Note: the PDK is modified. The flow below ran on ASAP7 with modified .lib files, in which the cells' delays, pin capacitances and power were randomly rescaled. The results are therefore not those of the original ASAP7. The other PDK files (.lef, .gds, wire RC) are unchanged.

--- config.mk ---
export PLATFORM = asap7
export DESIGN_NAME = cache_mem_arbiter
export DESIGN_NICKNAME = d
export VERILOG_FILES = /design/src/rtl/cache_mem_arbiter.sv
export SDC_FILE = /design/constraint.sdc
export NUM_CORES = 1
export LEC_CHECK = 0
export ABC_AREA = 1
export BUFFER_PORTS_ARGS = -buffer_cell BUFx2_ASAP7_75t_R
export CORE_AREA = 1 1 54.9 55.1
export CORNER = TC
export CTS_BUF_LIST = BUFx4_ASAP7_75t_R BUFx8_ASAP7_75t_R
export DETAILED_ROUTE_END_ITERATION = 10
export DIE_AREA = 0 0 55.9 56.1
export HOLD_SLACK_MARGIN = 3.0
export SLEW_MARGIN = 20
export SYNTH_ARGS = -nofsm -noshare
export SYNTH_HDL_FRONTEND = slang
export SYNTH_SLANG_ARGS = --single-unit
export TC_NLDM_LIB_FILES = /design/modified/asap7sc7p5t_AO_RVT_TT_nldm_211120.lib /design/modified/asap7sc7p5t_INVBUF_RVT_TT_nldm_220122.lib /design/modified/asap7sc7p5t_OA_RVT_TT_nldm_211120.lib /design/modified/asap7sc7p5t_SIMPLE_RVT_TT_nldm_211120.lib /design/modified/asap7sc7p5t_SEQ_RVT_TT_nldm_220123.lib
export TNS_END_PERCENT = 30
--- constraint.sdc ---
# times in ps, capacitances in fF
create_clock -name clk -period 370 [get_ports clk]
set_input_delay 18.5 -clock clk [delete_from_list [all_inputs] [get_ports clk]]
set_output_delay 18.5 -clock clk [all_outputs]
set_load 3 [all_outputs]
--- src/rtl/cache_mem_arbiter.sv ---
// cache_mem_arbiter
// Shares the single line-wide memory port between the I-cache and D-cache miss
// paths. The D-cache has fixed priority. A streak counter stops the D-cache from
// starving a waiting I-cache. A grant is held until the adaptor responds. One
// dead DONE cycle follows each grant so the served cache can drop its request.
module cache_mem_arbiter #(
  parameter int LINE_W       = 256,
  parameter int ADDR_W       = 32,
  parameter int MAX_D_STREAK = 4
) (
  input  logic              clk,
  input  logic              reset_n,
  // I-cache side
  input  logic              arb_icache_read,
  input  logic              arb_icache_write,
  input  logic [ADDR_W-1:0] arb_icache_address,
  input  logic [LINE_W-1:0] arb_icache_wdata,
  output logic              arb_icache_resp,
  output logic [LINE_W-1:0] arb_icache_rdata,
  // D-cache side
  input  logic              arb_dcache_read,
  input  logic              arb_dcache_write,
  input  logic [ADDR_W-1:0] arb_dcache_address,
  input  logic [LINE_W-1:0] arb_dcache_wdata,
  output logic              arb_dcache_resp,
  output logic [LINE_W-1:0] arb_dcache_rdata,
  // Adaptor side
  output logic              arb_mem_read,
  output logic              arb_mem_write,
  output logic [ADDR_W-1:0] arb_mem_address,
  output logic [LINE_W-1:0] arb_mem_wdata,
  input  logic              arb_mem_resp,
  input  logic [LINE_W-1:0] arb_mem_rdata
);

  localparam int                  STREAK_W   = $clog2(MAX_D_STREAK + 1);
  localparam logic [STREAK_W-1:0] STREAK_MAX = STREAK_W'(MAX_D_STREAK);

  typedef enum logic [1:0] {IDLE, GRANT_I, GRANT_D, DONE} state_t;

  state_t              state;
  logic [STREAK_W-1:0] streak;   // D grants taken back-to-back while I waited
  logic                req_i;
  logic                req_d;
  logic                pick_d;

  assign req_i  = arb_icache_read | arb_icache_write;
  assign req_d  = arb_dcache_read | arb_dcache_write;
  // D wins unless I is waiting and D has already used up its streak.
  assign pick_d = req_d && (!req_i || (streak < STREAK_MAX));

  // Arbitration state machine and starvation-guard streak counter.
  // NOTE: sequential state uses non-blocking assignments so every flop samples pre-edge values.
  always_ff @(posedge clk or negedge reset_n) begin
    if (!reset_n) begin
      state  <= IDLE;
      streak <= '0;
    end else begin
      case (state)
        IDLE: begin
          if (pick_d) begin
            state <= GRANT_D;
            if (!req_i)
              streak <= '0;
            else if (streak != STREAK_MAX)
              streak <= streak + STREAK_W'(1);
          end else if (req_i) begin
            state  <= GRANT_I;
            streak <= '0;
          end
        end
        GRANT_I, GRANT_D: begin
          if (arb_mem_resp)
            state <= DONE;
        end
        DONE:    state <= IDLE;
        default: state <= IDLE;
      endcase
    end
  end

  // Route the granted cache onto the memory port; idle, done and reset drive zeros.
  // NOTE: every output gets a default first so no path leaves it unassigned (no latch).
  always_comb begin
    arb_mem_read    = 1'b0;
    arb_mem_write   = 1'b0;
    arb_mem_address = '0;
    arb_mem_wdata   = '0;
    arb_icache_resp = 1'b0;
    arb_dcache_resp = 1'b0;
    case (state)
      GRANT_I: begin
        arb_mem_read    = arb_icache_read;
        arb_mem_write   = arb_icache_write;
        arb_mem_address = arb_icache_address;
        arb_mem_wdata   = arb_icache_wdata;
        arb_icache_resp = arb_mem_resp;
      end
      GRANT_D: begin
        arb_mem_read    = arb_dcache_read;
        arb_mem_write   = arb_dcache_write;
        arb_mem_address = arb_dcache_address;
        arb_mem_wdata   = arb_dcache_wdata;
        arb_dcache_resp = arb_mem_resp;
      end
      default: ;
    endcase
  end

  // Read data is broadcast; the per-cache resp is the only qualifier.
  assign arb_icache_rdata = arb_mem_rdata;
  assign arb_dcache_rdata = arb_mem_rdata;

endmodule

--- asap7_excerpts/config.mk ---
# Excerpt of asap7/config.mk
# A value set with ?= is a default, which the design's own settings replace.
export DONT_USE_CELLS          = *x1p*_ASAP7* *xp*_ASAP7*
export DONT_USE_CELLS          += SDF* ICG*
export PLACE_DENSITY ?= 0.60
export MIN_ROUTING_LAYER       ?= M2
export MIN_CLK_ROUTING_LAYER   ?= M4
export MAX_ROUTING_LAYER       ?= M7
--- asap7_excerpts/tech.lef ---
# Excerpt of asap7/lef/asap7_tech_1x_201209.lef
LAYER M1
  TYPE ROUTING ;
  DIRECTION VERTICAL ;
  PITCH 0.036 ;
  WIDTH 0.018 ;
END M1
LAYER M2
  TYPE ROUTING ;
  DIRECTION HORIZONTAL ;
  WIDTH 0.018 ;
  PITCH 0.045 0.036 ;
END M2
LAYER M3
  TYPE ROUTING ;
  DIRECTION VERTICAL ;
  PITCH 0.036 ;
  WIDTH 0.018 ;
END M3
LAYER M4
  TYPE ROUTING ;
  DIRECTION HORIZONTAL ;
  PITCH 0.048 ;
  WIDTH 0.024 ;
END M4
LAYER M5
  TYPE ROUTING ;
  DIRECTION VERTICAL ;
  PITCH 0.048 ;
  WIDTH 0.024 ;
END M5
LAYER M6
  TYPE ROUTING ;
  DIRECTION HORIZONTAL ;
  PITCH 0.064 ;
  WIDTH 0.032 ;
END M6
LAYER M7
  TYPE ROUTING ;
  DIRECTION VERTICAL ;
  PITCH 0.064 ;
  WIDTH 0.032 ;
  TYPE ROUTING ;
  DIRECTION VERTICAL ;
END M7
# Excerpt of asap7/lef/asap7sc7p5t_28_R_1x_220121a.lef
SITE asap7sc7p5t
  CLASS CORE ;
  SIZE 0.054 BY 0.270 ;
END asap7sc7p5t
--- asap7_excerpts/setRC.tcl ---
# Excerpt of asap7/setRC.tcl
# Resistance in kohm and capacitance in fF, per um of wire. Final timing uses extracted values instead.
set_layer_rc -layer M2 -resistance 4.62311E-02 -capacitance 1.84542E-01
set_layer_rc -layer M3 -resistance 3.63251E-02 -capacitance 1.53955E-01
set_layer_rc -layer M4 -resistance 2.03083E-02 -capacitance 1.89434E-01
set_layer_rc -layer M5 -resistance 1.93005E-02 -capacitance 1.71593E-01
set_layer_rc -layer M6 -resistance 1.18619E-02 -capacitance 1.76146E-01
set_layer_rc -layer M7 -resistance 1.25311E-02 -capacitance 1.47030E-01
set_wire_rc -signal -resistance 3.23151E-02 -capacitance 1.73323E-01
set_wire_rc -clock -resistance 5.13971E-02 -capacitance 1.44549E-01
--- asap7_excerpts/modified/cells.lib ---
/* modified .lib (not the original values) */
/* Excerpt of the modified library that the flow read. Cells: for some kinds of gate, the type with
   the most total area after synthesis (run 1). It also covers part of the worst setup path after
   synthesis (run 1). Delay tables are given for some arcs of that path, cut to the rows and columns
   near its slews and loads. Of an arc's conditions, only those that set its delay on the path are
   kept. Further tables are examples, with their first few index points only. Units and nominal
   conditions, the same in each file, are given once. Everything else is left out. */
/* /design/modified/asap7sc7p5t_AO_RVT_TT_nldm_211120.lib (modified) */
library (asap7sc7p5t_AO_RVT_TT_nldm_211120) {
  delay_model : table_lookup;
  capacitive_load_unit (1,ff);
  leakage_power_unit : "1pW";
  time_unit : "1ps";
  voltage_unit : "1V";
  nom_voltage : 0.7;
  lu_table_template (delay_template_7x7_x1) {
    variable_1 : input_net_transition;
    variable_2 : total_output_net_capacitance;
  }
  power_lut_template (power_template_7x7_x1) {
    variable_1 : input_transition_time;
    variable_2 : total_output_net_capacitance;
  }
  cell (AO22x1_ASAP7_75t_R) {
    area : 0.13122;
    leakage_power () {
      value : 78.966;
    }
    pin (Y) {
      direction : output;
      function : "(A1 * A2) + (B1 * B2)";
      internal_power () {
        related_pin : "B2";
        when : "(!A1 * !A2 * B1)";
        rise_power (power_template_7x7_x1) {
          index_1 ("5, 10");
          index_2 ("0.72, 1.44");
          values ( \
            "0.0653619, 0.0680406", \
            "0.0635796, 0.0659849" \
          );
        }
      }
    }
    pin (A1) {
      direction : input;
      capacitance : 0.474073;
    }
    pin (A2) {
      direction : input;
      capacitance : 0.518892;
    }
    pin (B1) {
      direction : input;
      capacitance : 0.504104;
    }
    pin (B2) {
      direction : input;
      capacitance : 0.537771;
    }
  }
  cell (AO22x2_ASAP7_75t_R) {
    area : 0.1458;
    pin (Y) {
      direction : output;
      function : "(A1 * A2) + (B1 * B2)";
      timing () {
        related_pin : "B1";
        timing_sense : positive_unate;
        timing_type : combinational;
        when : "(!A1 * A2 * B2)";
        cell_fall (delay_template_7x7_x1) {
          index_1 ("10, 20");
          index_2 ("1.44, 2.88, 5.76, 11.52");
          values ( \
            "27.0688, 30.4999, 36.1513, 46.1175", \
            "29.9565, 33.4016, 39.0943, 49.0492" \
          );
        }
      }
    }
    pin (A1) {
      direction : input;
      capacitance : 0.647946;
    }
    pin (A2) {
      direction : input;
      capacitance : 0.709521;
    }
    pin (B1) {
      direction : input;
      capacitance : 0.693558;
    }
    pin (B2) {
      direction : input;
      capacitance : 0.742812;
    }
  }
}
/* /design/modified/asap7sc7p5t_INVBUF_RVT_TT_nldm_220122.lib (modified) */
library (asap7sc7p5t_INVBUF_RVT_TT_nldm_211120) {
  lu_table_template (delay_template_7x7_x1) {
    variable_1 : input_net_transition;
    variable_2 : total_output_net_capacitance;
  }
  power_lut_template (power_template_7x7_x1) {
    variable_1 : input_transition_time;
    variable_2 : total_output_net_capacitance;
  }
  cell (BUFx12f_ASAP7_75t_R) {
    area : 0.26244;
    pin (Y) {
      direction : output;
      function : "A";
      timing () {
        related_pin : "A";
        timing_sense : positive_unate;
        timing_type : combinational;
        cell_fall (delay_template_7x7_x1) {
          index_1 ("10, 20");
          index_2 ("11.52, 23.04, 46.08");
          values ( \
            "22.742, 27.1343, 34.8901", \
            "26.6186, 30.9804, 38.7408" \
          );
        }
      }
    }
    pin (A) {
      direction : input;
      capacitance : 2.90517;
    }
  }
  cell (BUFx2_ASAP7_75t_R) {
    area : 0.0729;
    leakage_power () {
      value : 54.5704;
    }
    pin (Y) {
      direction : output;
      function : "A";
      internal_power () {
        related_pin : "A";
        rise_power (power_template_7x7_x1) {
          index_1 ("5, 10, 20");
          index_2 ("1.44, 2.88, 5.76");
          values ( \
            "0.154676, 0.162073, 0.168752", \
            "0.151432, 0.158214, 0.165779", \
            "0.144679, 0.149009, 0.153866" \
          );
        }
      }
    }
    pin (A) {
      direction : input;
      capacitance : 0.662506;
    }
  }
  cell (INVx3_ASAP7_75t_R) {
    area : 0.0729;
    pin (Y) {
      direction : output;
      function : "!A";
      timing () {
        related_pin : "A";
        timing_sense : negative_unate;
        timing_type : combinational;
        cell_fall (delay_template_7x7_x1) {
          index_1 ("40, 80, 160");
          index_2 ("1.44, 2.88");
          values ( \
            "13.736, 18.2978", \
            "17.7377, 24.0972", \
            "22.747, 31.4092" \
          );
        }
      }
    }
    pin (A) {
      direction : input;
      capacitance : 1.78453;
    }
  }
  cell (INVx4_ASAP7_75t_R) {
    area : 0.08748;
    leakage_power () {
      value : 159.615;
    }
    pin (Y) {
      direction : output;
      function : "!A";
      timing () {
        related_pin : "A";
        timing_sense : negative_unate;
        timing_type : combinational;
        cell_fall (delay_template_7x7_x1) {
          index_1 ("80, 160");
          index_2 ("2.88, 5.76, 11.52");
          values ( \
            "20.811, 29.0382, 41.2581", \
            "26.8643, 38.1237, 54.9439" \
          );
        }
      }
    }
    pin (A) {
      direction : input;
      capacitance : 2.35981;
    }
  }
}
/* /design/modified/asap7sc7p5t_OA_RVT_TT_nldm_211120.lib (modified) */
library (asap7sc7p5t_OA_RVT_TT_nldm_211120) {
  lu_table_template (delay_template_7x7_x1) {
    variable_1 : input_net_transition;
    variable_2 : total_output_net_capacitance;
  }
  cell (OAI21x1_ASAP7_75t_R) {
    area : 0.11664;
    leakage_power () {
      value : 78.4476;
    }
    pin (Y) {
      direction : output;
      function : "(!A1 * !A2) + (!B)";
      timing () {
        related_pin : "A1";
        timing_sense : negative_unate;
        timing_type : combinational;
        cell_rise (delay_template_7x7_x1) {
          index_1 ("5, 10");
          index_2 ("0.72, 1.44");
          values ( \
            "11.9847, 15.2904", \
            "13.7444, 17.0833" \
          );
        }
      }
    }
    pin (A1) {
      direction : input;
      capacitance : 1.3905;
    }
    pin (A2) {
      direction : input;
      capacitance : 1.19062;
    }
    pin (B) {
      direction : input;
      capacitance : 1.56336;
    }
  }
}
/* /design/modified/asap7sc7p5t_SIMPLE_RVT_TT_nldm_211120.lib (modified) */
library (asap7sc7p5t_SIMPLE_RVT_TT_nldm_211120) {
  lu_table_template (delay_template_7x7_x1) {
    variable_1 : input_net_transition;
    variable_2 : total_output_net_capacitance;
  }
  cell (AND3x1_ASAP7_75t_R) {
    area : 0.08748;
    leakage_power () {
      value : 35.266;
    }
    pin (Y) {
      direction : output;
      function : "(A * B * C)";
      timing () {
        related_pin : "A";
        timing_sense : positive_unate;
        timing_type : combinational;
        cell_rise (delay_template_7x7_x1) {
          index_1 ("5, 10, 20");
          index_2 ("0.72, 1.44, 2.88");
          values ( \
            "23.2174, 27.2267, 34.0835", \
            "24.5909, 28.6504, 35.4284", \
            "27.629, 31.5718, 38.4165" \
          );
        }
      }
    }
    pin (A) {
      direction : input;
      capacitance : 0.589755;
    }
    pin (B) {
      direction : input;
      capacitance : 0.553015;
    }
    pin (C) {
      direction : input;
      capacitance : 0.55229;
    }
  }
  cell (MAJx2_ASAP7_75t_R) {
    area : 0.13122;
    leakage_power () {
      value : 82.5892;
    }
    pin (Y) {
      direction : output;
      function : "(A * B) + (A * C) + (B * C)";
      timing () {
        related_pin : "A";
        timing_sense : positive_unate;
        timing_type : combinational;
        cell_rise (delay_template_7x7_x1) {
          index_1 ("5, 10");
          index_2 ("1.44, 2.88");
          values ( \
            "21.1523, 24.9057", \
            "22.5922, 26.3381" \
          );
        }
      }
    }
    pin (A) {
      direction : input;
      capacitance : 0.717142;
    }
    pin (B) {
      direction : input;
      capacitance : 1.35325;
    }
    pin (C) {
      direction : input;
      capacitance : 1.15081;
    }
  }
  cell (NAND2x1_ASAP7_75t_R) {
    area : 0.08748;
    leakage_power () {
      value : 63.8648;
    }
    pin (Y) {
      direction : output;
      function : "(!A) + (!B)";
    }
    pin (A) {
      direction : input;
      capacitance : 1.16842;
    }
    pin (B) {
      direction : input;
      capacitance : 1.16859;
    }
  }
  cell (NAND2x2_ASAP7_75t_R) {
    area : 0.1458;
    pin (Y) {
      direction : output;
      function : "(!A) + (!B)";
      timing () {
        related_pin : "B";
        timing_sense : negative_unate;
        timing_type : combinational;
        cell_rise (delay_template_7x7_x1) {
          index_1 ("10, 20, 40");
          index_2 ("1.44, 2.88");
          values ( \
            "14.0012, 18.1502", \
            "18.2931, 23.0102", \
            "24.46, 30.7991" \
          );
        }
      }
    }
    pin (A) {
      direction : input;
      capacitance : 2.26802;
    }
    pin (B) {
      direction : input;
      capacitance : 2.40663;
    }
  }
  cell (NOR2x1_ASAP7_75t_R) {
    area : 0.08748;
    leakage_power () {
      value : 47.5964;
    }
    pin (Y) {
      direction : output;
      function : "(!A * !B)";
      timing () {
        related_pin : "A";
        timing_sense : negative_unate;
        timing_type : combinational;
        cell_rise (delay_template_7x7_x1) {
          index_1 ("5, 10, 20");
          index_2 ("0.72, 1.44");
          values ( \
            "14.6239, 19.0447", \
            "16.9931, 21.4488", \
            "20.7547, 25.7128" \
          );
        }
      }
    }
    pin (A) {
      direction : input;
      capacitance : 1.08147;
    }
    pin (B) {
      direction : input;
      capacitance : 1.09855;
    }
  }
  cell (OR2x2_ASAP7_75t_R) {
    area : 0.08748;
    leakage_power () {
      value : 78.0967;
    }
    pin (Y) {
      direction : output;
      function : "(A) + (B)";
      timing () {
        related_pin : "A";
        timing_sense : positive_unate;
        timing_type : combinational;
        cell_rise (delay_template_7x7_x1) {
          index_1 ("5, 10, 20");
          index_2 ("1.44, 2.88");
          values ( \
            "18.1294, 21.4352", \
            "19.858, 23.1794", \
            "23.1576, 26.4361" \
          );
        }
      }
    }
    pin (A) {
      direction : input;
      capacitance : 0.765143;
    }
    pin (B) {
      direction : input;
      capacitance : 0.786354;
    }
  }
  cell (TIEHIx1_ASAP7_75t_R) {
    area : 0.04374;
    leakage_power () {
      value : 0.464721;
    }
    pin (H) {
      direction : output;
      function : "1";
    }
  }
  cell (XOR2x2_ASAP7_75t_R) {
    area : 0.16038;
    leakage_power () {
      value : 143.577;
    }
    pin (Y) {
      direction : output;
      function : "(A * !B) + (!A * B)";
      timing () {
        related_pin : "A";
        timing_sense : positive_unate;
        timing_type : combinational;
        when : "!B";
        cell_rise (delay_template_7x7_x1) {
          index_1 ("5, 10");
          index_2 ("1.44, 2.88");
          values ( \
            "32.7002, 38.246", \
            "34.4126, 39.9547" \
          );
        }
      }
    }
    pin (A) {
      direction : input;
      capacitance : 0.95767;
    }
    pin (B) {
      direction : input;
      capacitance : 1.01091;
    }
  }
}
/* /design/modified/asap7sc7p5t_SEQ_RVT_TT_nldm_220123.lib (modified) */
library (asap7sc7p5t_SEQ_RVT_TT_nldm_220123) {
  lu_table_template (delay_template_7x7) {
    variable_1 : input_net_transition;
    variable_2 : total_output_net_capacitance;
  }
  power_lut_template (passive_power_template_7x1) {
    variable_1 : input_transition_time;
  }
  cell (DFFASRHQNx1_ASAP7_75t_R) {
    area : 0.37908;
    leakage_power () {
      value : 141.392;
    }
    pin (QN) {
      direction : output;
      function : "IQN";
      timing () {
        related_pin : "CLK";
        timing_sense : non_unate;
        timing_type : rising_edge;
        cell_rise (delay_template_7x7) {
          index_1 ("5, 10, 20");
          index_2 ("5.76, 11.52, 23.04");
          values ( \
            "109.17, 142.674, 206.16", \
            "111.557, 145.061, 208.546", \
            "116.192, 149.724, 212.993" \
          );
        }
      }
    }
    pin (CLK) {
      direction : input;
      capacitance : 0.64343;
      internal_power () {
        when : "(!D * !RESETN * !SETN * !QN)";
        rise_power (passive_power_template_7x1) {
          index_1 ("5, 10, 20");
          values ( \
            "0.138847, 0.137336, 0.134799" \
          );
        }
      }
    }
    pin (D) {
      direction : input;
      capacitance : 0.780734;
    }
    pin (RESETN) {
      direction : input;
      capacitance : 1.02831;
    }
    pin (SETN) {
      direction : input;
      capacitance : 1.50044;
    }
    ff (IQN,IQNN) {
      clear : "!SETN";
      clocked_on : "CLK";
      next_state : "!D";
      preset : "!RESETN";
    }
  }
}
Results with the modified .lib:
# Word level (Yosys, flattened, before mapping)
# Index checks and enable logic that the tools add are counted.
# classes
reduce_logical,8
mux,14
addsub,1
eq_ne,7
bitwise,2
magnitude_cmp,1
# op_table
cell,count
256-bit one-hot mux with 2 select lines,1
32-bit one-hot mux with 2 select lines,1
3-bit two-way mux,4
2-bit two-way mux,3
3-bit inequality test (second input constant),2
2-bit one-hot mux with 3 select lines,1
2-bit == test (second input constant),2
1-bit one-hot mux with 2 select lines,2
3-bit by 1-bit adder with 3-bit output (second input constant),1
3-bit < comparator (second input constant),1
3-bit by 2-bit inequality test with 1-bit output (second input constant),1
3-bit AND reduction,1
2-bit by 1-bit == test with 1-bit output (second input constant),1
2-bit logical NOT,1
1-bit two-way mux,2
2-bit inequality test (second input constant),1
1-bit bitwise OR,2
2-bit AND reduction,1
2-bit nonzero test,1
2-bit OR reduction,1
1-bit logical AND,1
1-bit logical NOT,1
1-bit logical OR,1
# totals
input_bits,839
reg_bits,5
output_inout_bits,804

# Longest topological paths before layout
# Gate-level depths: netlist (run 1).
# depth
word_depth,6
depth_mapped,7
mapped_depth_nobuf,5

# Worst setup path before layout (run 1)
# OpenSTA, ideal clock, no wires.
# synth_timing
path_kind,register -> output
start,register state[0]
end,output port arb_mem_address[0]
path_slack_ps,41.8
t_arrival_ps,309.7
path_stages_with_launch,8
n_path_buf,3
required_time_ps,351.5
path_cell_list,DFFASRHQNx1 -> INVx4 -> NAND2x2 -> INVx3 -> BUFx6f -> BUFx12f -> BUFx6f -> AO22x2
# synth_between
elab_chain_cells,2
elab_cells_between_ends,3
classes_between,eq/ne: 2; mux: 1
# synth_rtl
item,line_no,source
"start, declared",41,state_t state;
"start signal, assigned",56,state <= IDLE;
"start signal, assigned",62,state <= GRANT_D;
"start signal, assigned",68,state <= GRANT_I;
2-bit == test or 2-bit by 1-bit == test with 1-bit output (tied branches),91,case (state)
32-bit one-hot mux with 2 select lines (*),91,
"end, declared",30,"output logic [ADDR_W-1:0] arb_mem_address,"
# Mark *: on every way between the ends. The rest lies on a longest branch, timed or not.

# Worst setup path after layout (run 1)
# layout_timing
start,register state[0]
end,output port arb_mem_wdata[91]
# layout_between
elab_chain_cells,2
elab_cells_between_ends,3
classes_between,eq/ne: 2; mux: 1
# layout_rtl
item,line_no,source
2-bit == test or 2-bit by 1-bit == test with 1-bit output (tied branches),91,
256-bit one-hot mux with 2 select lines (*),91,
"end, declared",31,"output logic [LINE_W-1:0] arb_mem_wdata,"
# Marked as above.

# The excerpt's cells in the synthesized netlist (run 1)
# synth_cells_by_type
cell,count,total_area_um2
BUFx2,550,40.095
AO22x1,190,24.932
AO22x2,100,14.580
DFFASRHQNx1,5,1.895
BUFx12f,2,0.525
NAND2x1,6,0.525
OAI21x1,4,0.467
NOR2x1,5,0.437
AND3x1,4,0.350
NAND2x2,2,0.292
OR2x2,3,0.262
INVx4,2,0.175
XOR2x2,1,0.160
INVx3,2,0.146
MAJx2,1,0.131
TIEHIx1,1,0.044
other types (7),36,4.564
all cells,914,89.580

# Cell delays on the worst setup path before layout (run 1)
# OpenSTA, ideal clock, no wires.
# synth_launch
path_kind,register -> output
launch_clk_at_ps,0.0
# synth_path_arcs
cell,pins,edge_in_out,in_slew_ps,fanout,output_load_fF,cell_delay_ps,out_arrival_ps
DFFASRHQNx1,CLK -> QN,rise -> rise,0.0,7,8.82,124.6,124.6
INVx4,A -> Y,rise -> fall,121.9,3,4.15,28.3,152.9
NAND2x2,B -> Y,fall -> rise,35.4,2,2.51,27.5,180.3
INVx3,A -> Y,rise -> fall,49.2,2,2.27,17.5,197.8
BUFx6f,A -> Y,fall -> fall,19.5,10,8.87,28.1,226.0
BUFx12f,A -> Y,fall -> fall,16.5,10,14.92,26.5,252.5
BUFx6f,A -> Y,fall -> fall,16.0,10,6.83,25.3,277.8
AO22x2,B1 -> Y,fall -> fall,13.9,1,3.00,31.9,309.7
# synth_path_end
t_arrival_ps,309.7
required_time_ps,351.5
path_slack_ps,41.8

Results with the modified .lib:
==> flow_summary.ini, run 1 <==
[status]
status = finished with violations
violations = negative setup slack

[final_layout]
antenna_cells = 0
final_cell_area_sq_um = 139.4
final_cell_mix = 833 x BUFx2, 188 x AO22x1, 102 x AO22x2, 47 x BUFx6f, 38 x BUFx3
syn_to_final_growth_pct = 55.66
final_common_cell = BUFx2
finalNetCount = 2125
drive_gt1_share_pct = 82.18
fin_util_pct = 4.796

[critical_path]
reg2reg_to = streak[0]
rr_worst_depth = 6
crit_chain = BUFx3 > INVx4 > NAND2x2 > INVx11 > BUFx4f > BUFx12f > BUFx6f > AO22x1 > BUFx2
r2r_start = state[1]
slowest_stage = DFFASRHQNx1
path_max_fanout = 17
r2r_setup_slack_ps = 59
crit_path_end_kind = primary output
crit_type = register to primary output
crit_required_ps = 352
slowest_delay_ps = 76
cp_data_arrival_time_ps = 416
start_kind = register

[sta]
report.final.slew_viol_count = 0
fin_worst_skew_ps = 0.8287
worst_slew_pin_slew_ps = 94.05
fin_crit_sh_pct = 117.4
period_needed_ps = 434.5
timing.fmax_ghz = 2.301
setup_ws_ps = -64.53
rsz0062_at_grt = yes
setup_viol = 288
hold_ws_ps = 8.811
maxSlewHeadroom_pct = 70.61
hold_viol = 0

[floorplanning]
fp.dieH_um = 56.10
die_area_sq_mm = 0.003136
num_rows = 200
start_util_pct = 3.081
die_w_um = 55.90
core_sq_mm = 0.002907
boundaryPins = 1643

[placed_design]
place_area_sq_um = 131.6
place_congestion = 0.8150
hpwl_um = 23640
port_buffers = 874
preCtsSetupSlack_ps = -26.45

[clocking]
clkSinkCount = 5
cts_tree = built
cts.path.max_buffers = 2
clockRootBuffer = BUFx8
clk_latency_ps = 49
numCtsBuffers = 3
clk_transition_reported_paths_ps = 11
h-tree-depth = 1

[synthesis]
syn_inst = 914
synth.area.top_cells = BUFx2 45%, AO22x1 28%, AO22x2 16%
ys_seq_elements = 5
ys_seq_area_share_pct = 2.116
synth_top_area_share_pct = 44.76
syn_area_sq_um = 89.58
yosys_warnings = 1
synth_top_area_cell = BUFx2
yosysUniqueCellTypes = 23
syn_area_per_cell_sq_um = 0.09801

[pwr]
power-per-cell-area_mw_per_mm2 = 17360
p_leak_nw = 55.29
peakVddDrop_mv = 7.464

[global_routing]
grt_pass1_wl_um = 26860
grt_overflow = 0
grt_use_total_pct = 8.964
grt_pass1_vias = 11090
grt_max_degree = 48

[detailed_routing]
viasPerCell = 7.008
wl_um = 24840
wl_per_cell_um = 13.17
drt.antenna.violating_nets = 0
drc_errors = 0
firstDrtPassIters = 4
drt-initial-drc-count = 303
num_vias = 13230

[hold_path]
hold_start = arb_mem_resp
hp-class = primary input to register
holdPathEnd = state[0]
hold_depth = 3

[flow_run]
maxCapViolCount = 0
==> stage by stage <==
stage                     std cells  power, W  setup TNS [ps]
final                          1887  0.002421          -12505
after global routing           1887  0.002499          -16979
after CTS                      1869  0.002280          -12547
after detailed placement       1856  0.002147          -308.7
after global placement         1856  0.002158          -577.1
after floorplan                 918  0.001378               0
==> how the worst max path moves through the flow <==
stage,cells past startpoint,startpoint,slack (ps),to
2_1_floorplan,7,state[0],42,arb_mem_address[0]
3_3_place_gp,8,state[0],-31,arb_mem_wdata[244]
3_5_place_dp,8,state[0],-26,arb_mem_wdata[244]
4_1_cts,7,state[1],-59,arb_mem_wdata[197]
5_1_grt,7,state[0],-77,arb_mem_address[11]
6_report,9,state[0],-65,arb_mem_wdata[91]
==> routing by layer <==
| layer | wire, um | GRT usage (%) | vias up |
|---|---|---|---|
| M2 | 4505 | 8.869 | 5888 |
| M5 | 4997 | 10.58 | 287 |
| M4 | 7467 | 15.03 | 1514 |
| M3 | 6694 | 10.34 | 1968 |
| M1 | - | - | 3493 |
| M6 | 986 | 3.219 | 75 |
| M7 | 193 | 0.5856 | - |
==> cell families (layout without fill, tap and decap cells) <==
| family | Yosys count | after routing | synth area share (%) |
|---|---|---|---|
| compound gates | 302 | 302 | 45.70 |
| xor+xnor | 1 | 1 | 0.1790 |
| fa+ha+maj | 1 | 1 | 0.1465 |
| buf+inv | 583 | 950 | 49.63 |
| flops | 5 | 5 | 2.116 |
| other cells | 1 | 5 | 0.04883 |
| simple gates | 21 | 21 | 2.181 |
==> registers in the layout, summed over array words and instances (netlist names) <==
register	count
streak	3
state	2
==> worst max-delay path, delay by kind of cell, from the launching register on <==
kind / cells / cell delay, ps
buffers and inverters: 7 / 196
AND/OR/NAND/NOR: 1 / 33
AO/OA/AOI/OAI: 1 / 40
flip-flops: 1 / 76
==> final cells by class <==
cell class              instances  area, sq um
clock buffers                   3       0.5249
repair buffers                938        75.25
well taps                     602        17.55
multi-input cells             325        43.22
fillers                     10390         2768
tie cells                       5       0.2187
flip-flops and latches          5        1.895
repair inverters                1       0.1021
clock inverters                 1      0.04374
inverters                       7       0.6415
==> synth_stat cells <==
cell type	instances
BUFx2	550
AO22x1	190
AO22x2	100
BUFx6f	22
NAND2x1	6
DFFASRHQNx1	5
NOR2x1	5
AND3x1	4
AOI21x1	4
OAI21x1	4
AO21x1	3
INVx1	3
OR2x2	3
BUFx12f	2
BUFx3	2
INVx3	2
INVx4	2
NAND2x2	2
AO31x2	1
MAJx2	1
OR3x1	1
TIEHIx1	1
XOR2x2	1
==> power by group <==
group          total [W]  switching, W  internal, W  leakage, nW
logic            0.00237       0.00148     0.000885         54.6
clock network  0.0000346     0.0000100    0.0000246        0.306
registers      0.0000207    0.00000678    0.0000139        0.412
==> timing repair <==
action                                  in CTS  in global routing
pin swaps                                    7                  6
hold endpoints to repair                     5                  0
resized for setup                           64                 55
endpoints found under the setup margin     282                290
cloned                                       2                  8
setup buffers                                5                 10
hold buffers                                 3                  0
No activity file was read; power rests on OpenSTA's default activity.
==> run 2, diff against run 1 <==
--- a/config.mk
+++ b/config.mk
@@ -7,11 +7,11 @@
 export LEC_CHECK = 0
 export ABC_AREA = 1
 export BUFFER_PORTS_ARGS = -buffer_cell BUFx2_ASAP7_75t_R
-export CORE_AREA = 1 1 54.9 55.1
+export CORE_AREA = 1.5 1.5 53.9 54.1
 export CORNER = TC
 export CTS_BUF_LIST = BUFx4_ASAP7_75t_R BUFx8_ASAP7_75t_R
 export DETAILED_ROUTE_END_ITERATION = 10
-export DIE_AREA = 0 0 55.9 56.1
+export DIE_AREA = 0 0 55.4 55.6
 export HOLD_SLACK_MARGIN = 3.0
 export SLEW_MARGIN = 20
 export SYNTH_ARGS = -nofsm -noshare
Results with the modified .lib:
==> flow_summary.ini, run 2 (synthesis results as in run 1) <==
[status]
status = finished with violations
violations = negative setup slack

[sta]
maxSlewHeadroom_pct = 75.18
rsz0062_at_grt = yes
hold_ws_ps = 7.924
report.final.slew_viol_count = 0
setup_viol = 289
period_needed_ps = 424.7
timing.fmax_ghz = 2.354
setup_tns_ps = -10415
setup_ws_ps = -54.72
worst_slew_pin_slew_ps = 79.42
fin_worst_skew_ps = 1.671
hold_viol = 0
fin_crit_sh_pct = 114.8

[floorplanning]
core_sq_mm = 0.002744
boundaryPins = 1643
start_util_pct = 3.265
fp.dieH_um = 55.60
die_area_sq_mm = 0.003080
die_w_um = 55.40
num_rows = 194

[critical_path]
cp-startpoint = state[1]
rr_worst_depth = 7
cp_data_arrival_time_ps = 406
crit_buf_inv = 8
start_kind = register
slowest_delay_ps = 76
crit_chain = BUFx3 > BUFx6f > NAND2x2 > INVx8 > BUFx3 > BUFx6f > BUFx6f > BUFx12f > AO22x1 > BUFx2
cp.depth = 10
slowest_stage = DFFASRHQNx1
path_max_fanout = 31
r2r_setup_slack_ps = 51
crit_top_cell = BUFx6f
crit_required_ps = 352
crit_type = register to primary output
r2r_start = state[1]
crit_path_end_kind = primary output
cpLargestDelayFamily = buffers and inverters

[pwr]
power-per-cell-area_mw_per_mm2 = 18460
peakVddDrop_mv = 4.298
power_w = 0.002754
p_leak_nw = 64.12

[final_layout]
register_area_sq_um = 1.895
multi_input_area_sq_um = 43.59
fill_cells = 9777
syn_to_final_growth_pct = 66.55
layoutNonFillerInstCount = 1902
top_regs = streak x3, state x2
final_cell_mix = 775 x BUFx2, 162 x AO22x1, 128 x AO22x2, 93 x BUFx6f, 55 x BUFx3
finalNetCount = 2158
drive_gt1_share_pct = 84.60
top_register = streak
largest_register_ffs = 3
antenna_cells = 0
final_cell_area_sq_um = 149.2
final_common_cell = BUFx2

[clocking]
clk_transition_reported_paths_ps = 11
clkSinkCount = 5
clk_latency_ps = 49
cts_tree = built
clockRootBuffer = BUFx8
cts.path.max_buffers = 2
numCtsBuffers = 3
h-tree-depth = 1

[detailed_routing]
viasPerCell = 7.084
drc_errors = 0
drt.antenna.violating_nets = 0
firstDrtPassIters = 5
wl_per_cell_um = 13.00
drt-initial-drc-count = 350
num_vias = 13470
wl_um = 24730

[placed_design]
dp_cells = 1833
place_area_sq_um = 130.7
port_buffers = 874
hpwl_um = 23270
place_congestion = 0.8224

[hold_path]
hold_depth = 3
hp-class = primary input to register
hold_start = arb_mem_resp

[global_routing]
grt_pass1_vias = 10940
grt_max_degree = 53
grt_overflow = 0
grt_use_total_pct = 9.022
grt_pass1_wl_um = 26620

[flow_run]
maxCapViolCount = 0
-- run 2: timing repair --
action,4_1_cts,5_1_grt
hold buffers,3,0
setup buffers,17,18
cloned,16,15
hold endpoints to repair,5,0
resized for setup,98,233
setup endpoints to repair,265,290
pin swaps,6,33
-- run 2: final timing paths --
check | endpoint
worst max-delay path | arb_mem_wdata[56]
worst min-delay path | state[0]
worst max register to register | streak[0]
worst min register to register | streak[0]
max in group asynchronous | state[1]
min in group asynchronous | streak[2]
-- run 2: routing by layer --
layer  vias up  track usage (%)  wire length [um]
M1        3559                -                 -
M2        6130            10.58              5367
M3        1994            9.984              6432
M4        1399            14.33              7039
M5         328            10.42              4877
M6          63            3.125               903
M7           -           0.3335               112
-- run 2: per-stage QoR --
stage	util [%]	setup slack, ps
floorplan	-	41.83
global placement	4.764	-16.62
detailed placement	4.764	-14.85
CTS	5.072	-49.96
global route	5.438	-69.44
finish	5.438	-54.72
-- run 2: where the power goes --
part	leakage [nW]	switching, W	internal, W	total [W]
registers	0.412	0.00000652	0.0000139	0.0000204
logic	63.4	0.00156	0.00113	0.00270
clock network	0.306	0.00000982	0.0000246	0.0000344
-- run 2: layout make-up --
cell class,count,area share (%)
Multi-Input combinational cell,325,29.22
Timing Repair inverter,1,0.05863
Timing Repair Buffer,971,57.11
Tap cell,584,11.41
Inverter,7,0.4007
Tie cell,5,0.1466
Sequential cell,5,1.270
Clock buffer,3,0.3518
Clock inverter,1,0.02932
-- run 2: worst register-to-register path, stage delays in order (launching register included) --
cell         delay, ps
DFFASRHQNx1         76
BUFx3               32
BUFx6f              23
BUFx3               24
NAND2x1             32
AO21x1              48
NOR2x1              38
AOI21x1             21
==> run 3, diff against run 2 <==
--- a/config.mk
+++ b/config.mk
@@ -5,13 +5,13 @@
 export SDC_FILE = /design/constraint.sdc
 export NUM_CORES = 1
 export LEC_CHECK = 0
-export ABC_AREA = 1
 export BUFFER_PORTS_ARGS = -buffer_cell BUFx2_ASAP7_75t_R
-export CORE_AREA = 1.5 1.5 53.9 54.1
+export CAP_MARGIN = 5
+export CORE_AREA = 1.5 1.5 54.7 54.9
 export CORNER = TC
 export CTS_BUF_LIST = BUFx4_ASAP7_75t_R BUFx8_ASAP7_75t_R
 export DETAILED_ROUTE_END_ITERATION = 10
-export DIE_AREA = 0 0 55.4 55.6
+export DIE_AREA = 0 0 56.2 56.4
 export HOLD_SLACK_MARGIN = 3.0
 export SLEW_MARGIN = 20
 export SYNTH_ARGS = -nofsm -noshare
Results with the modified .lib:
==> flow_summary.ini, run 3 <==
[sta]
rsz0062_at_grt = yes
setup_ws_ps = -32.62
fin_worst_skew_ps = 0.9169
setup_viol = 255
report.final.slew_viol_count = 0
period_needed_ps = 402.6
hold_viol = 0
timing.fmax_ghz = 2.484
fin_crit_sh_pct = 108.8
worst_slew_pin_slew_ps = 83.99
maxSlewHeadroom_pct = 73.75

[synthesis]
synth_common_cells = 514 x BUFx2, 260 x AO22x2, 37 x BUFx6f
yosysMostFrequentCell = BUFx2
synth_top_area_share_pct = 41.00
syn_area_sq_um = 92.47
syn_area_per_cell_sq_um = 0.1029
synth.area.top_cells = AO22x2 41%, BUFx2 41%, BUFx6f 5.8%
yosysUniqueCellTypes = 23
synthArstFlopShare_pct = 100.0
ys_seq_area_share_pct = 2.050
syn_inst = 899
yosys_warnings = 1
synth_top_area_cell = AO22x2
ys.flop_type = DFFASRHQNx1
ys_seq_elements = 5

[detailed_routing]
firstDrtPassIters = 4
drt.antenna.violating_nets = 0
drt-initial-drc-count = 193
viasPerCell = 6.814
wl_um = 21000
drc_errors = 0
wl_per_cell_um = 11.19
num_vias = 12780

[final_layout]
finalNetCount = 2123
fill_cells = 10040
top_register = streak
final_cell_mix = 802 x BUFx2, 262 x AO22x2, 59 x BUFx6f, 53 x BUFx3, 30 x BUFx12f
syn_to_final_growth_pct = 57.11
final_common_cell = BUFx2
fin_util_pct = 5.140
top_regs = streak x3, state x2
drive_gt1_share_pct = 95.32
final_cell_area_sq_um = 145.3
multi_input_area_sq_um = 44.37
largest_register_ffs = 3
antenna_cells = 0
register_area_sq_um = 1.895

[pwr]
p_sw_w = 0.001514
pwr-share-clk_pct = 1.3
p_leak_nw = 64.15
p_int_w = 0.001074
peakVddDrop_mv = 4.321
power-per-cell-area_mw_per_mm2 = 17820
combPwrFrac_pct = 97.9
power_frac_seq_pct = 0.7
swShare_pct = 58.49
power_w = 0.002588

[global_routing]
gr-usage-m2_pct = 7.176
grt_pass1_wl_um = 22820
grt_pass1_vias = 11040
grt_overflow = 0
grt_max_degree = 30
use_m3_pct = 9.315
grt-busiest-layer = M4
use_m4_pct = 12.53
grt_use_total_pct = 7.420

[floorplanning]
start_util_pct = 3.272
fp.dieH_um = 56.40
boundaryPins = 1643
core_sq_mm = 0.002826
die_area_sq_mm = 0.003170
num_rows = 197
die_w_um = 56.20

[critical_path]
crit_path_end_kind = primary output
crit_type = register to primary output
crit_required_ps = 352
path_max_fanout = 17
start_kind = register
rr_worst_depth = 7
reg2reg_to = state[1]
cp_data_arrival_time_ps = 384
r2r_start = state[0]
r2r_setup_slack_ps = 59

[clocking]
clkSinkCount = 5
numCtsBuffers = 3
cts.path.max_buffers = 2
clk_latency_ps = 47
clockRootBuffer = BUFx8
h-tree-depth = 1
cts_tree = built
clk_transition_reported_paths_ps = 11

[placed_design]
port_buffers = 874
place_area_sq_um = 131.2
hpwl_um = 19910
place_congestion = 0.7514
preCtsSetupSlack_ps = 9.517

[status]
status = finished with violations
violations = negative setup slack

[hold_path]
hp-class = primary input to asynchronous set/reset pin

[flow_run]
maxCapViolCount = 0
run 3: stage by stage:
step,std cells,TNS (ps),hold WS [ps]
2_1_floorplan,903,0,-10.70
3_3_place_gp,1825,0,11.97
5_1_grt,1876,-6925,20.65
3_5_place_dp,1825,0,11.79
4_1_cts,1855,-2627,18.53
6_report,1876,-3151,17.92
run 3: worst max path at each step:
stage,slack (ps),start,cells past startpoint,to
after floorplan,99,state[1],5,arb_mem_address[30]
after global placement,5,state[0],6,arb_mem_wdata[85]
after detailed placement,10,state[0],6,arb_mem_wdata[34]
after CTS,-20,state[0],8,arb_mem_wdata[177]
after global routing,-37,state[1],7,arb_mem_wdata[139]
final,-33,state[1],8,arb_mem_wdata[227]
run 3: repair_timing:
item                       CTS  global route
hold buffers                 4             0
setup endpoints to repair  237           277
setup buffers               14            16
cloned                       8             6
hold endpoints to repair     6             0
resized for setup          148            80
pin swaps                   14            26
run 3: final cells by class:
type	instances	share of cell area (%)
repair buffers	952	55.52
multi-input cells	312	30.54
well taps	593	11.90
flip-flops and latches	5	1.305
clock buffers	3	0.3613
inverters	5	0.1907
tie cells	5	0.1505
clock inverters	1	0.03011
run 3: worst max-delay path, cell delays in order, from the launching register on:
cell	delay, ps
DFFASRHQNx1	102
INVx3	21
AND2x4	33
BUFx3	26
BUFx6f	23
BUFx12f	26
BUFx12f	28
AO22x1	31
BUFx3	28
run 3: power groups by stage:
stage	Sequential, W	Combinational (W)	Clock (W)
finish	0.0000189	0.00254	0.0000342
detailed placement	0.0000205	0.00211	0
global placement	0.0000205	0.00212	0
CTS	0.0000188	0.00238	0.0000341
floorplan	0.0000223	0.00146	0
global route	0.0000192	0.00261	0.0000354
run 3: logic make-up (layout without fill, tap and decap cells):
group                  Yosys count  in the layout  synth area share, %
buffers and inverters          581            961                49.95
AO/OA/AOI/OAI                  301            301                46.74
AND/OR/NAND/NOR                 11             11                1.214
flip-flops                       5              5                2.050
other                            1              5              0.04730
run 3: metal layers:
layer	vias to the layer above	wire, um
M7	-	188
M6	72	655
M5	292	4009
M4	1338	6385
M3	1821	6022
M2	5775	3737
M1	3486	-
